$ cat config.mk
export PLATFORM = asap7
export DESIGN_NAME = fec_chain_sequencer
export DESIGN_NICKNAME = d
export VERILOG_FILES = /design/src/rtl/fec_chain_sequencer.sv
export SDC_FILE = /design/constraint.sdc
export NUM_CORES = 1
export LEC_CHECK = 0
export BUFFER_PORTS_ARGS = -buffer_cell BUFx2_ASAP7_75t_R
export CAP_MARGIN = 15
export CORE_MARGIN = 1.2
export CORE_UTILIZATION = 56
export CORNER = BC
export CTS_CLUSTER_DIAMETER = 25
export DETAILED_ROUTE_END_ITERATION = 8
export PLACE_DENSITY = 0.79
export RECOVER_POWER = 100
export SYNTH_ARGS = -nofsm -noshare
export SYNTH_HDL_FRONTEND = slang
export SYNTH_SLANG_ARGS = --single-unit
$ cat constraint.sdc
# times in ps, capacitances in fF
create_clock -name clk -period 220 [get_ports clk]
set_clock_uncertainty 15 [all_clocks]
set_input_delay 11 -clock clk [delete_from_list [all_inputs] [get_ports clk]]
set_output_delay 11 -clock clk [all_outputs]
set_load 1 [all_outputs]
$ cat src/rtl/fec_chain_sequencer.sv
// Control sequencer for the FEC loopback chain: ADC ingest handshake, one-word
// chain walk through encoder/modulator/demodulator/decoder, paced output reads.
module fec_chain_sequencer #(
   parameter int ENC_LAT    = 2,
   parameter int MOD_LAT    = 2,
   parameter int DEMOD_LAT  = 2,
   parameter int DEC_LAT    = 2,
   parameter int OUT_GAP    = 4,
   parameter int RD_TIMEOUT = 4
) (
   input  logic clk,
   input  logic rst_n,
   input  logic en,
   input  logic req,
   output logic ack,
   input  logic in_full,
   input  logic in_empty,
   input  logic in_rd_valid,
   output logic in_wr_en,
   output logic in_rd_en,
   input  logic out_full,
   input  logic out_empty,
   input  logic out_rd_valid,
   output logic out_wr_en,
   output logic out_rd_en,
   output logic en_encoder,
   output logic en_modulator,
   output logic en_demodulator,
   output logic en_decoder,
   output logic out_valid,
   output logic busy,
   output logic err_timeout
);

   typedef enum logic [2:0] {
      IDLE, FETCH, WAIT_RD, ENC, MOD, DEMOD, DEC, WRITE
   } state_t;

   localparam logic [3:0] ENC_LOAD   = 4'(ENC_LAT - 1);
   localparam logic [3:0] MOD_LOAD   = 4'(MOD_LAT - 1);
   localparam logic [3:0] DEMOD_LOAD = 4'(DEMOD_LAT - 1);
   localparam logic [3:0] DEC_LOAD   = 4'(DEC_LAT - 1);
   localparam logic [3:0] GAP_LOAD   = 4'(OUT_GAP - 1);
   localparam logic [3:0] RD_LOAD    = 4'(RD_TIMEOUT - 1);

   state_t     state, state_n;
   logic [3:0] cnt, cnt_n;
   logic [3:0] gap_cnt;
   logic       set_err;
   logic       accept;
   logic       rd_fire;

   // The !ack term limits ingest to one word every two cycles.
   assign accept    = req & en & ~in_full & ~ack;
   assign rd_fire   = en & ~out_empty & (gap_cnt == 4'd0) & ~out_rd_en;
   assign out_valid = out_rd_valid;

   // NOTE: every signal assigned here gets a default first, so no path leaves
   // it unassigned and no latch is inferred.
   always_comb begin
      state_n = state;
      cnt_n   = cnt;
      set_err = 1'b0;
      case (state)
         IDLE:
            if (en && !in_empty && !out_full) state_n = FETCH;
         FETCH: begin
            state_n = WAIT_RD;
            cnt_n   = RD_LOAD;
         end
         WAIT_RD:
            if (in_rd_valid) begin
               state_n = ENC;
               cnt_n   = ENC_LOAD;
            end else if (cnt == 4'd0) begin
               state_n = IDLE;
               set_err = 1'b1;
            end else begin
               cnt_n = cnt - 4'd1;
            end
         ENC:
            if (cnt == 4'd0) begin
               state_n = MOD;
               cnt_n   = MOD_LOAD;
            end else begin
               cnt_n = cnt - 4'd1;
            end
         MOD:
            if (cnt == 4'd0) begin
               state_n = DEMOD;
               cnt_n   = DEMOD_LOAD;
            end else begin
               cnt_n = cnt - 4'd1;
            end
         DEMOD:
            if (cnt == 4'd0) begin
               state_n = DEC;
               cnt_n   = DEC_LOAD;
            end else begin
               cnt_n = cnt - 4'd1;
            end
         DEC:
            if (cnt == 4'd0) state_n = WRITE;
            else cnt_n = cnt - 4'd1;
         WRITE:
            state_n = IDLE;
         default:
            state_n = IDLE;
      endcase
   end

   // NOTE: sequential state uses non-blocking assignments so every flop samples
   // pre-edge values regardless of statement order.
   always_ff @(posedge clk or negedge rst_n) begin
      if (!rst_n) begin
         state <= IDLE;
         cnt   <= 4'd0;
      end else begin
         state <= state_n;
         cnt   <= cnt_n;
      end
   end

   // Strobes are decoded from the next state so they are flop outputs that
   // line up with the state they belong to.
   always_ff @(posedge clk or negedge rst_n) begin
      if (!rst_n) begin
         in_rd_en       <= 1'b0;
         en_encoder     <= 1'b0;
         en_modulator   <= 1'b0;
         en_demodulator <= 1'b0;
         en_decoder     <= 1'b0;
         out_wr_en      <= 1'b0;
         busy           <= 1'b0;
         err_timeout    <= 1'b0;
      end else begin
         in_rd_en       <= (state_n == FETCH);
         en_encoder     <= (state_n == ENC);
         en_modulator   <= (state_n == MOD);
         en_demodulator <= (state_n == DEMOD);
         en_decoder     <= (state_n == DEC);
         out_wr_en      <= (state_n == WRITE);
         busy           <= (state_n != IDLE);
         if (set_err) err_timeout <= 1'b1;
      end
   end

   always_ff @(posedge clk or negedge rst_n) begin
      if (!rst_n) begin
         ack      <= 1'b0;
         in_wr_en <= 1'b0;
      end else begin
         ack      <= accept;
         in_wr_en <= accept;
      end
   end

   // Gap counter loads on the same edge the read strobe rises, giving a read
   // spacing of exactly OUT_GAP cycles.
   always_ff @(posedge clk or negedge rst_n) begin
      if (!rst_n) begin
         out_rd_en <= 1'b0;
         gap_cnt   <= 4'd0;
      end else begin
         out_rd_en <= rd_fire;
         if (rd_fire) gap_cnt <= GAP_LOAD;
         else if (gap_cnt != 4'd0) gap_cnt <= gap_cnt - 4'd1;
      end
   end

endmodule

# Yosys cells after proc, flatten, opt, wreduce, memory -nomap -nowiden
# Cells that the tools add are included.
# Widths: inputs -> output; s select.
# word_totals
regBits	21
inputBits	10
# classes
n_addsub	2
n_eq_ne	13
muxes	17
bitwise_logic	10
reduce_logical	12
# op_table
cell	count
$eq 3x3->1 const B	8
$pmux 3 s8	1
$mux 3	7
$mux 4	5
$pmux 4 s4	1
$eq 3x2->1 const B	3
$logic_not 4->1	2
$reduce_bool 4->1	2
$sub 4x1->4 const B	2
$and 1x1->1	6
$eq 3x1->1 const B	2
$not 1->1	4
$logic_not 3->1	1
$mux 1	3
$reduce_bool 3->1	1
$reduce_or 3->1	1
$logic_and 1x1->1	2
$logic_not 1->1	2
$reduce_bool 2->1	1

# Longest topological paths before layout
# Gate-level depths: netlist of run 1.
# depth
ltp_word	6
depth_mapped	7
mapped_depth_nobuf	4

# Least setup slack after synthesis of run 1
# Ideal clock, no wire load.
# synth_timing
path_kind	reg2reg
startpoint	reg cnt[1]
endpoint	reg state[0]
setup_time_ps	6.1
t_arrival_ps	166.7
setup_slack_ps	32.3
stages_incl_launch_ff	7
path_buffers	2
path_cell_list	DFFASRHQNx1 AND4x1 BUFx6f NOR2x2 OA211x2 BUFx6f OR4x2
# synth_via
elab_chain_len	4
word_cells_on_any_way	8
classes_between	mux (7); reduce/logical (1)
# synth_lines
item	line_no	rtl
start: declaration	47	logic [3:0] cnt, cnt_n;
start signal: assignment	120	cnt <= cnt_n;
$logic_not 4->1 *	-	
$mux 3	75	end else if (cnt == 4'd0) begin
$mux 3	72	if (in_rd_valid) begin
$pmux 3 s8 *	64	case (state)
net state_n[0]	46	state_t state, state_n;
end signal: assignment	119	state <= state_n;
end: declaration	46	
# Mark *: on every way through the listed nets, which the timed path passes. The rest lies on a longest branch.
# A chain may end at the register's enable or synchronous reset.

# Final worst setup path of run 1
# layout_timing
startpoint	reg cnt[0]
endpoint	reg state[0]
# Same word-level chain as after synthesis.

==> results_dict.tcl, run 1 <==
set metrics [dict create \
    drtIter0Drc 31 \
    dieArea_um2 62.6 \
    syn_area_per_cell_um2 0.140 \
    grt_pass1_wl_um 514 \
    fin_crit_ps 191 \
    clock_sinks 21 \
    synthTopCellsByArea "DFFASRHQNx1, INVx1, AND3x1" \
    drtPass1Iterations 2 \
    worst_setup_path_start_kind "register" \
    synthArstFlopShare_pct 100 \
    synth_cells 122 \
    routed-wl-m3_um 155 \
    cpMaxStageDelayCell "DFFASRHQNx1" \
    vias_per_cell 5.81 \
    pin_count 22 \
    final.setup.tns_ps 0 \
    cts_root_buf "BUFx2" \
    grt_pass1_vias 1163 \
    m2_length_um 104 \
    nets 189 \
    max_stage_delay_ps 60 \
    cp.required_ps 236 \
    core_um2 28.0 \
    synthFlopType "DFFASRHQNx1" \
    cts_buffer_depth 2 \
    setup_viol 0 \
    largestRegisters "cnt x4, gap_cnt x4, state x3" \
    critPathMaxFanout 8 \
    drive_above_1_share_pct 38.8 \
    clkLatencyLatePin_ps 34 \
    grt_max_degree 22 \
    num-fill-cells 143 \
    cts.clk_slew.worst_paths_ps 25 \
    totalPowerFinal_uw 628 \
    maxSlewHeadroom_pct 79.1 \
    worst_slew_pin_slew_ps 66.9 \
    drv_cap 0 \
    layout_setup_ws_ps 29.2 \
    ir_drop_mv 15.3 \
    synth_top_cells_by_count "DFFASRHQNx1, INVx1, AND3x1, AND2x2, NAND2x1" \
    portBuffers 19 \
    pre_cts_slack_ps 33.8 \
    syn_area_um2 17.0 \
    cts.htree.levels 1 \
    whs_ps 2.11 \
    layout.cells.non_filler 216 \
    grt.overflow.total 0 \
    wl_per_cell_um 1.41 \
    start_util_pct 60.9 \
    status "complete, no violations" \
    fp.dieW_um 7.91 \
    synth_top_area_cell "DFFASRHQNx1" \
    die_h_um 7.91 \
    post-place-cells 196 \
    cts_tree "done" \
    dp_hpwl_um 222 \
    report.final.hold_viol_count 0 \
    area_growth_pct 24.7 \
    synth_seq_cells 21 \
    cp_cell_sequence "AND4x1 > NOR2x2 > OA211x2 > OR4x2" \
    top_layer "M5" \
    n_antenna_cell 0 \
    dr_wl_m4_um 38 \
    rsz0062_at_grt "false" \
    route.detailed.drc 0 \
    yosysTopAreaCellShare_pct 46.7 \
    fmax_ghz 5.24 \
    arrival_ps 207 \
    worstSetupPathType "register to register" \
    crit_path_end_kind "register" \
    track_usage_pct 6.49 \
    drv_slew 0 \
    cellPowerDensity_mw_per_mm2 29600 \
    numCtsBuffers 3 \
    routed_wirelength_um 304 \
    hold_path_class "primary input to asynchronous set/reset pin" \
    vias 1256 \
    row_count 19 \
    multiInputGateArea_um2 7.06 \
    yosysWarnings 1 \
    ys_seq_area_share_pct 46.7 \
    synthDistinctLibCells 27 \
    cts_setup_buffers 0 \
    finalWeightedCongestion 0.477 \
    postRouteAntennaNets 0 \
    period_share_pct 86.7 \
    ff_latch_area_um2 7.96 \
    p_leak_uw 0.0104 \
]
cells by family after synthesis:
group / share of synthesized area [%]
buf+inv: 11.6
simple gates: 24.1
compound gates: 16.4
flops: 46.7
other cells: 0.257
xor+xnor: 0.942
through the flow:
stage / instance area [µm²] / util [%]
floorplan: 17.9 / -
global placement: 19.8 / 70.7
detailed placement: 19.8 / 70.7
CTS: 21.2 / 75.9
global route: 21.2 / 75.9
finish: 21.2 / 75.9
area by class of cell:
| type | instances | area share, % |
|---|---|---|
| clock buffers | 4 | 1.37 |
| inverters | 21 | 4.33 |
| tie cells | 21 | 4.33 |
| multi-input cells | 71 | 33.2 |
| repair buffers | 40 | 14.0 |
| flip-flops and latches | 21 | 37.5 |
| well taps | 38 | 5.22 |
worst paths after layout:
path,depth (start not counted),from,to,slack (ps)
worst min-delay path,4,rst_n,en_demodulator,2
worst min register to register,1,gap_cnt[3],out_rd_en,28
worst max register to register,4,cnt[0],state[0],29
worst max-delay path,4,cnt[0],state[0],29
max in group asynchronous,4,rst_n,cnt[2],173
min in group clk,5,req,in_wr_en,5
per-layer routing:
metal / track usage [%] / vias to the layer above
M6: 0 / 0
M1: - / 490
M3: 13.8 / 72
M2: 14.0 / 688
M4: 2.12 / 6
M5: 1.54 / 0
M7: 0 / -
cell usage in the layout, fill, tap and decap left out, drive strengths merged:
master / netlist / final
AND2: 8 / 8
OAI21: 3 / 3
INV: 21 / 21
AND3: 9 / 9
XNOR2: 1 / 1
OAI22: 1 / 1
OR2: 1 / 1
AOI21: 4 / 4
OA21: 6 / 6
AO32: 1 / 1
AO21: 7 / 7
OA211: 3 / 3
BUF: 8 / 44
TIEHI: 1 / 21
NAND2: 8 / 8
NOR2: 5 / 5
OR4: 2 / 2
OR3: 4 / 4
DFFASRHQN: 21 / 21
OA22: 1 / 1
AND4: 7 / 7
worst max-delay path, delay by kind of cell (launching register included):
family / cells / cell delay (ps)
compound gates: 1 / 24
flops: 1 / 60
simple gates: 3 / 88
where the power goes:
| group | total [µW] | leakage (µW) | internal, µW | switching [µW] |
|---|---|---|---|---|
| combinational | 366 | 0.00796 | 178 | 188 |
| clock | 66.3 | 0.000174 | 24.4 | 41.9 |
| sequential | 195 | 0.00226 | 165 | 29.8 |
repair_timing:
action	CTS	global route
hold buffers	16	0
gates resized for setup	0	0
endpoints found under the setup margin	0	0
endpoints found under the hold margin	28	0
(Power assumes the default switching activity.)
==> run 2, diff against run 1 <==
--- a/config.mk
+++ b/config.mk
@@ -5,14 +5,14 @@
 export SDC_FILE = /design/constraint.sdc
 export NUM_CORES = 1
 export LEC_CHECK = 0
-export BUFFER_PORTS_ARGS = -buffer_cell BUFx2_ASAP7_75t_R
 export CAP_MARGIN = 15
 export CORE_MARGIN = 1.2
-export CORE_UTILIZATION = 56
+export CORE_UTILIZATION = 61
 export CORNER = BC
 export CTS_CLUSTER_DIAMETER = 25
 export DETAILED_ROUTE_END_ITERATION = 8
-export PLACE_DENSITY = 0.79
+export DONT_BUFFER_PORTS = 1
+export PLACE_DENSITY = 0.78
 export RECOVER_POWER = 100
 export SYNTH_ARGS = -nofsm -noshare
 export SYNTH_HDL_FRONTEND = slang
==> run 2 against run 1 <==
  * Combinational power is 5.5% lower
  * Critical path depth stayed put
  * Register-to-register slack hardly changed
  * Die area is 5.8% lower
  * Clock power is 0.9% lower
  * Utilization is 0.13 points lower
  * Worst setup slack worse by 0.28 ps
  * Total power is 2.0% lower
  * First-iteration DRC count is 35% lower
  * Non-clock buffer count is 12 lower
  * Cell count is 5.6% lower
  * Critical endpoint unchanged
==> results_dict.tcl, run 2 (synthesized netlist as in run 1, its figures left out) <==
set metrics [dict create \
    vias 1227 \
    cp.required_ps 236 \
    cellPowerDensity_mw_per_mm2 30200 \
    worstSetupPathType "register to register" \
    cts_setup_buffers 0 \
    start_util_pct 63.4 \
    dieArea_um2 59.0 \
    worst_setup_path_start_kind "register" \
    p_seq_share_pct 33.0 \
    rsz0062_at_grt "false" \
    drive_above_1_share_pct 34.3 \
    grt_max_degree 22 \
    setup_viol 0 \
    critPathTopFamily "simple AND/OR/NAND/NOR gates" \
    largestRegisters "cnt x4, gap_cnt x4, state x3" \
    cts_buffer_depth 2 \
    ctsResizeCount 0 \
    finalWeightedCongestion 0.491 \
    fp.dieW_um 7.68 \
    drtPass1Iterations 2 \
    cts_tree "done" \
    status "complete, no violations" \
    p_int_uw 356 \
    n_antenna_cell 0 \
    drv_slew 0 \
    cts.clk_slew.worst_paths_ps 26 \
    clock_sinks 21 \
    clkLatencyLatePin_ps 34 \
    switching_share_pct 42.2 \
    most-common-layout-cells "BUFx2, INVx1, DFFASRHQNx1, TIEHIx1, AND3x1" \
    arrival_ps 207 \
    postRouteAntennaNets 0 \
    worst_slew_pin_slew_ps 66.9 \
    grt.overflow.total 0 \
    routed-wl-m3_um 166 \
    critPathMaxFanout 8 \
    pre_cts_slack_ps 32.5 \
    hold_path_class "primary input to asynchronous set/reset pin" \
    final_common_cell "BUFx2" \
    drtIter0Drc 20 \
    track_usage_pct 6.75 \
    p_leak_uw 0.00977 \
    p_switching_uw 259 \
    cp_cell_sequence "AND4x1 > NOR2x2 > OA211x2 > OR4x2" \
    row_count 19 \
    cts.htree.levels 1 \
    area_growth_pct 19.5 \
    crit_buf_inv 0 \
    numCtsBuffers 3 \
    cts_root_buf "BUFx2" \
    fin_crit_ps 191 \
    portBuffers 0 \
    totalPowerFinal_uw 615 \
    fmax_ghz 5.23 \
    maxSlewHeadroom_pct 79.1 \
    nets 177 \
    pin_count 22 \
    final.setup.tns_ps 0 \
    wl_per_cell_um 1.51 \
    crit_path_end_kind "register" \
    routed_wirelength_um 309 \
    grt_pass1_wl_um 516 \
    max_stage_delay_ps 57 \
    report.final.hold_viol_count 0 \
    period_share_pct 86.9 \
    whs_ps 1.43 \
    dp_hpwl_um 212 \
    die_h_um 7.68 \
    cpMaxStageDelayCell "DFFASRHQNx1" \
    layout_setup_ws_ps 28.9 \
    m2_length_um 100 \
    dr_wl_m4_um 36 \
    core_um2 26.9 \
    route.detailed.drc 0 \
    drv_cap 0 \
    grt_pass1_vias 1138 \
    power_frac_comb_pct 56.3 \
    vias_per_cell 6.01 \
    p_clk_share_pct 10.7 \
    ir_drop_mv 12.6 \
]
==> run 2: cell count changes in the layout (fill, tap and decap cells not counted), sizes merged <==
cell  before  now
BUF       44   32
==> run 2: what timing repair did <==
action | CTS | global route
endpoints found under the setup margin | 0 | 0
hold buffers | 23 | 0
endpoints found under the hold margin | 34 | 0
==> run 2: path summary, 6_finish.rpt <==
| check | from | slack (ps) | cells after the start | to |
|---|---|---|---|---|
| worst max-delay path | cnt[2] | 29 | 4 | state[0] |
| worst min-delay path | rst_n | 1 | 4 | state[1] |
| worst max register to register | cnt[2] | 29 | 4 | state[0] |
| worst min register to register | cnt[2] | 34 | 1 | cnt[2] |
| max in group asynchronous | rst_n | 169 | 4 | gap_cnt[3] |
| min in group clk | in_rd_valid | 7 | 4 | state[1] |
==> run 2: stage by stage <==
stage                     utilization (%)  area (µm²)  instances
after detailed placement             68.5        18.4        177
after floorplan                         -        17.9        142
after CTS                            75.8        20.4        204
after global routing                 75.7        20.4        204
after global placement               68.5        18.4        177
final                                75.7        20.4        204
==> run 2: routing by layer <==
layer	GRT usage, %	part of all wire [%]	up-vias
M4	2.05	12	13
M7	0	0	-
M3	15.7	54	84
M6	0	0	0
M2	13.2	32	664
M1	-	-	466
M5	1.45	1.3	0
==> run 2: area by class of cell <==
type	count	area, µm²
sequential	21	7.96
multi-input combinational	71	7.06
fill	126	6.52
timing repair buffer	28	2.10
tap	38	1.11
inverter	21	0.919
tie	21	0.919
clock buffer	4	0.292
==> run 2: power groups by stage <==
| stage | registers (µW) | clock network (µW) | logic, µW |
|---|---|---|---|
| floorplan | 198 | 0 | 338 |
| global placement | 205 | 0 | 324 |
| detailed placement | 206 | 0 | 328 |
| CTS | 203 | 66.5 | 344 |
| global route | 206 | 70.6 | 360 |
| finish | 203 | 65.7 | 346 |
==> run 2: worst min-delay path, cell delays in order <==
cell and delay, ps:
BUFx2 10, BUFx2 12, BUFx2 12, BUFx2 33
==> run 3, diff against run 2 <==
--- a/config.mk
+++ b/config.mk
@@ -7,12 +7,13 @@
 export LEC_CHECK = 0
 export CAP_MARGIN = 15
 export CORE_MARGIN = 1.2
-export CORE_UTILIZATION = 61
+export CORE_UTILIZATION = 64
 export CORNER = BC
+export CTS_BUF_LIST = BUFx8_ASAP7_75t_R
 export CTS_CLUSTER_DIAMETER = 25
 export DETAILED_ROUTE_END_ITERATION = 8
 export DONT_BUFFER_PORTS = 1
-export PLACE_DENSITY = 0.78
+export PLACE_DENSITY = 0.81
 export RECOVER_POWER = 100
 export SYNTH_ARGS = -nofsm -noshare
 export SYNTH_HDL_FRONTEND = slang
==> run 3 against run 2 <==
  * Clock-buffer cell count decreased by 1
  * Via count decreased by 2.4%
  * Register-to-register slack worse by 2 ps
  * Worst hold slack better by 0.75 ps
  * Cell count is 2.0% lower
  * Critical path depth unchanged
  * Sequential power hardly changed
  * Non-clock buffer count decreased by 2
  * Die area shrank 3.2%
  * Critical path type unchanged
  * Largest cell class unchanged
  * Largest power group unchanged
  * Highest routed layer unchanged
==> results_dict.tcl, run 3 (synthesized netlist as in run 1, its figures left out) <==
set metrics [dict create \
    status "complete, no violations" \
    post-place-cells 174 \
    max_stage_delay_ps 57 \
    final_common_cell "BUFx2" \
    area_growth_pct 19.8 \
    crit_buf_inv 0 \
    clkLatencyLatePin_ps 34 \
    grt_pass1_vias 1105 \
    worst_setup_path_start_kind "register" \
    cts_buffer_depth 2 \
    cellPowerDensity_mw_per_mm2 31700 \
    nets 175 \
    worst_slew_pin_slew_ps 65.6 \
    largestRegisters "cnt x4, gap_cnt x4, state x3" \
    numCtsBuffers 3 \
    grt.overflow.total 0 \
    drtPass1Iterations 2 \
    die_h_um 7.56 \
    crit_path_end_kind "register" \
    rsz0062_at_grt "false" \
    grt_pass1_wl_um 482 \
    fin_area_um2 20.4 \
    maxSlewHeadroom_pct 79.5 \
    routed_wirelength_um 284 \
    vias 1198 \
    row_count 18 \
    worstSetupPathType "register to register" \
    start_util_pct 69.0 \
    dieArea_um2 57.1 \
    period_share_pct 87.8 \
    n_antenna_cell 0 \
    track_usage_pct 6.25 \
    whs_ps 2.18 \
    layout.cells.non_filler 200 \
    clock_sinks 21 \
    finalWeightedCongestion 0.502 \
    arrival_ps 207 \
    postRouteAntennaNets 0 \
    critPathTopFamily "simple AND/OR/NAND/NOR gates" \
    cp.required_ps 234 \
    cts.clk_slew.worst_paths_ps 11 \
    m2_length_um 111 \
    critPathMaxFanout 8 \
    final.setup.tns_ps 0 \
    vias_per_cell 5.99 \
    wl_per_cell_um 1.42 \
    ir_drop_mv 13.7 \
    routed-wl-m3_um 140 \
    cts_tree "done" \
    cts_setup_buffers 0 \
    dr_wl_m4_um 28 \
    setup_viol 0 \
    grt_max_degree 22 \
    drv_slew 0 \
    route.detailed.drc 0 \
    report.final.hold_viol_count 0 \
    core_um2 24.7 \
    pin_count 22 \
    p_leak_uw 0.00994 \
    fp.dieW_um 7.56 \
    fin_crit_ps 193 \
    post_dp_cell_area_um2 18.3 \
    cp_cell_sequence "AND4x1 > NOR2x2 > OA211x2 > OR4x2" \
    cts.htree.levels 1 \
    most-common-layout-cells "BUFx2, INVx1, DFFASRHQNx1, TIEHIx1, AND3x1" \
    drv_cap 0 \
    fmax_ghz 5.18 \
    dp_hpwl_um 208 \
    reg2reg_slack_ps 27 \
    portBuffers 0 \
    cts_root_buf "BUFx8" \
    drive_above_1_share_pct 32.9 \
    hold_path_class "primary input to register" \
    drtIter0Drc 41 \
    cpMaxStageDelayCell "DFFASRHQNx1" \
]
==> run 3: cell types whose count changed in the layout (fill, tap and decap cells not counted) <==
| cell | change |
|---|---|
| BUFx2 | -4 |
| BUFx8 | +3 |
| BUFx3 | -2 |
| INVx1 | +1 |
==> run 3: through the flow <==
step,worst slack (ps),utilization [%],power (µW)
6_report,26.8,82.7,647
5_1_grt,23.5,82.7,668
4_1_cts,29.2,82.8,647
3_5_place_dp,30.8,74.0,527
3_3_place_gp,33.7,74.0,525
2_1_floorplan,32.3,-,536
==> run 3: per-layer routing <==
metal / global-route usage (%) / share of wire (%) / vias to the layer above
M1: - / - / 462
M3: 12.7 / 49 / 78
M5: 1.25 / 1.4 / 0
M4: 1.29 / 9.9 / 6
M2: 15.0 / 39 / 652
M7: 0 / 0 / -
M6: 0 / 0 / 0
==> run 3: worst register-to-register path: cells and delay by family (launching register included) <==
family	cells	stage delay, ps
AOI/OAI and AO/OA	1	25
DFF	1	57
and+or+nand+nor	3	93
==> run 3: area by class of cell <==
type                       instances  area [µm²]
timing repair buffer              26        1.92
tie                               21       0.919
fill                              91        4.27
clock buffer                       3       0.525
multi-input combinational         71        7.06
sequential                        21        7.96
tap                               36        1.05
inverter                          21       0.919
clock inverter                     1      0.0437
==> run 3: timing repair <==
action / 4_1_cts / 5_1_grt
hold buffers: 22 / 0
resized for setup: 0 / 0
endpoints found under the hold margin: 34 / 0
==> run 3: power by group <==
group / switching, µW / internal [µW] / leakage [µW] / total [µW]
registers: 37.7 / 167 / 0.00226 / 204
clock network: 43.5 / 63.0 / 0.000473 / 106
logic: 175 / 160 / 0.00720 / 336
==> run 3: path summary, 6_finish.rpt <==
kind / endpoint / cells after the start / from
setup / recovery: state[0] / 4 / cnt[1]
hold / removal: in_wr_en / 5 / in_full
setup reg to reg: state[0] / 4 / cnt[1]
hold reg to reg: cnt[2] / 1 / cnt[2]
max in group asynchronous: cnt[2] / 4 / rst_n
min in group asynchronous: cnt[3] / 4 / rst_n
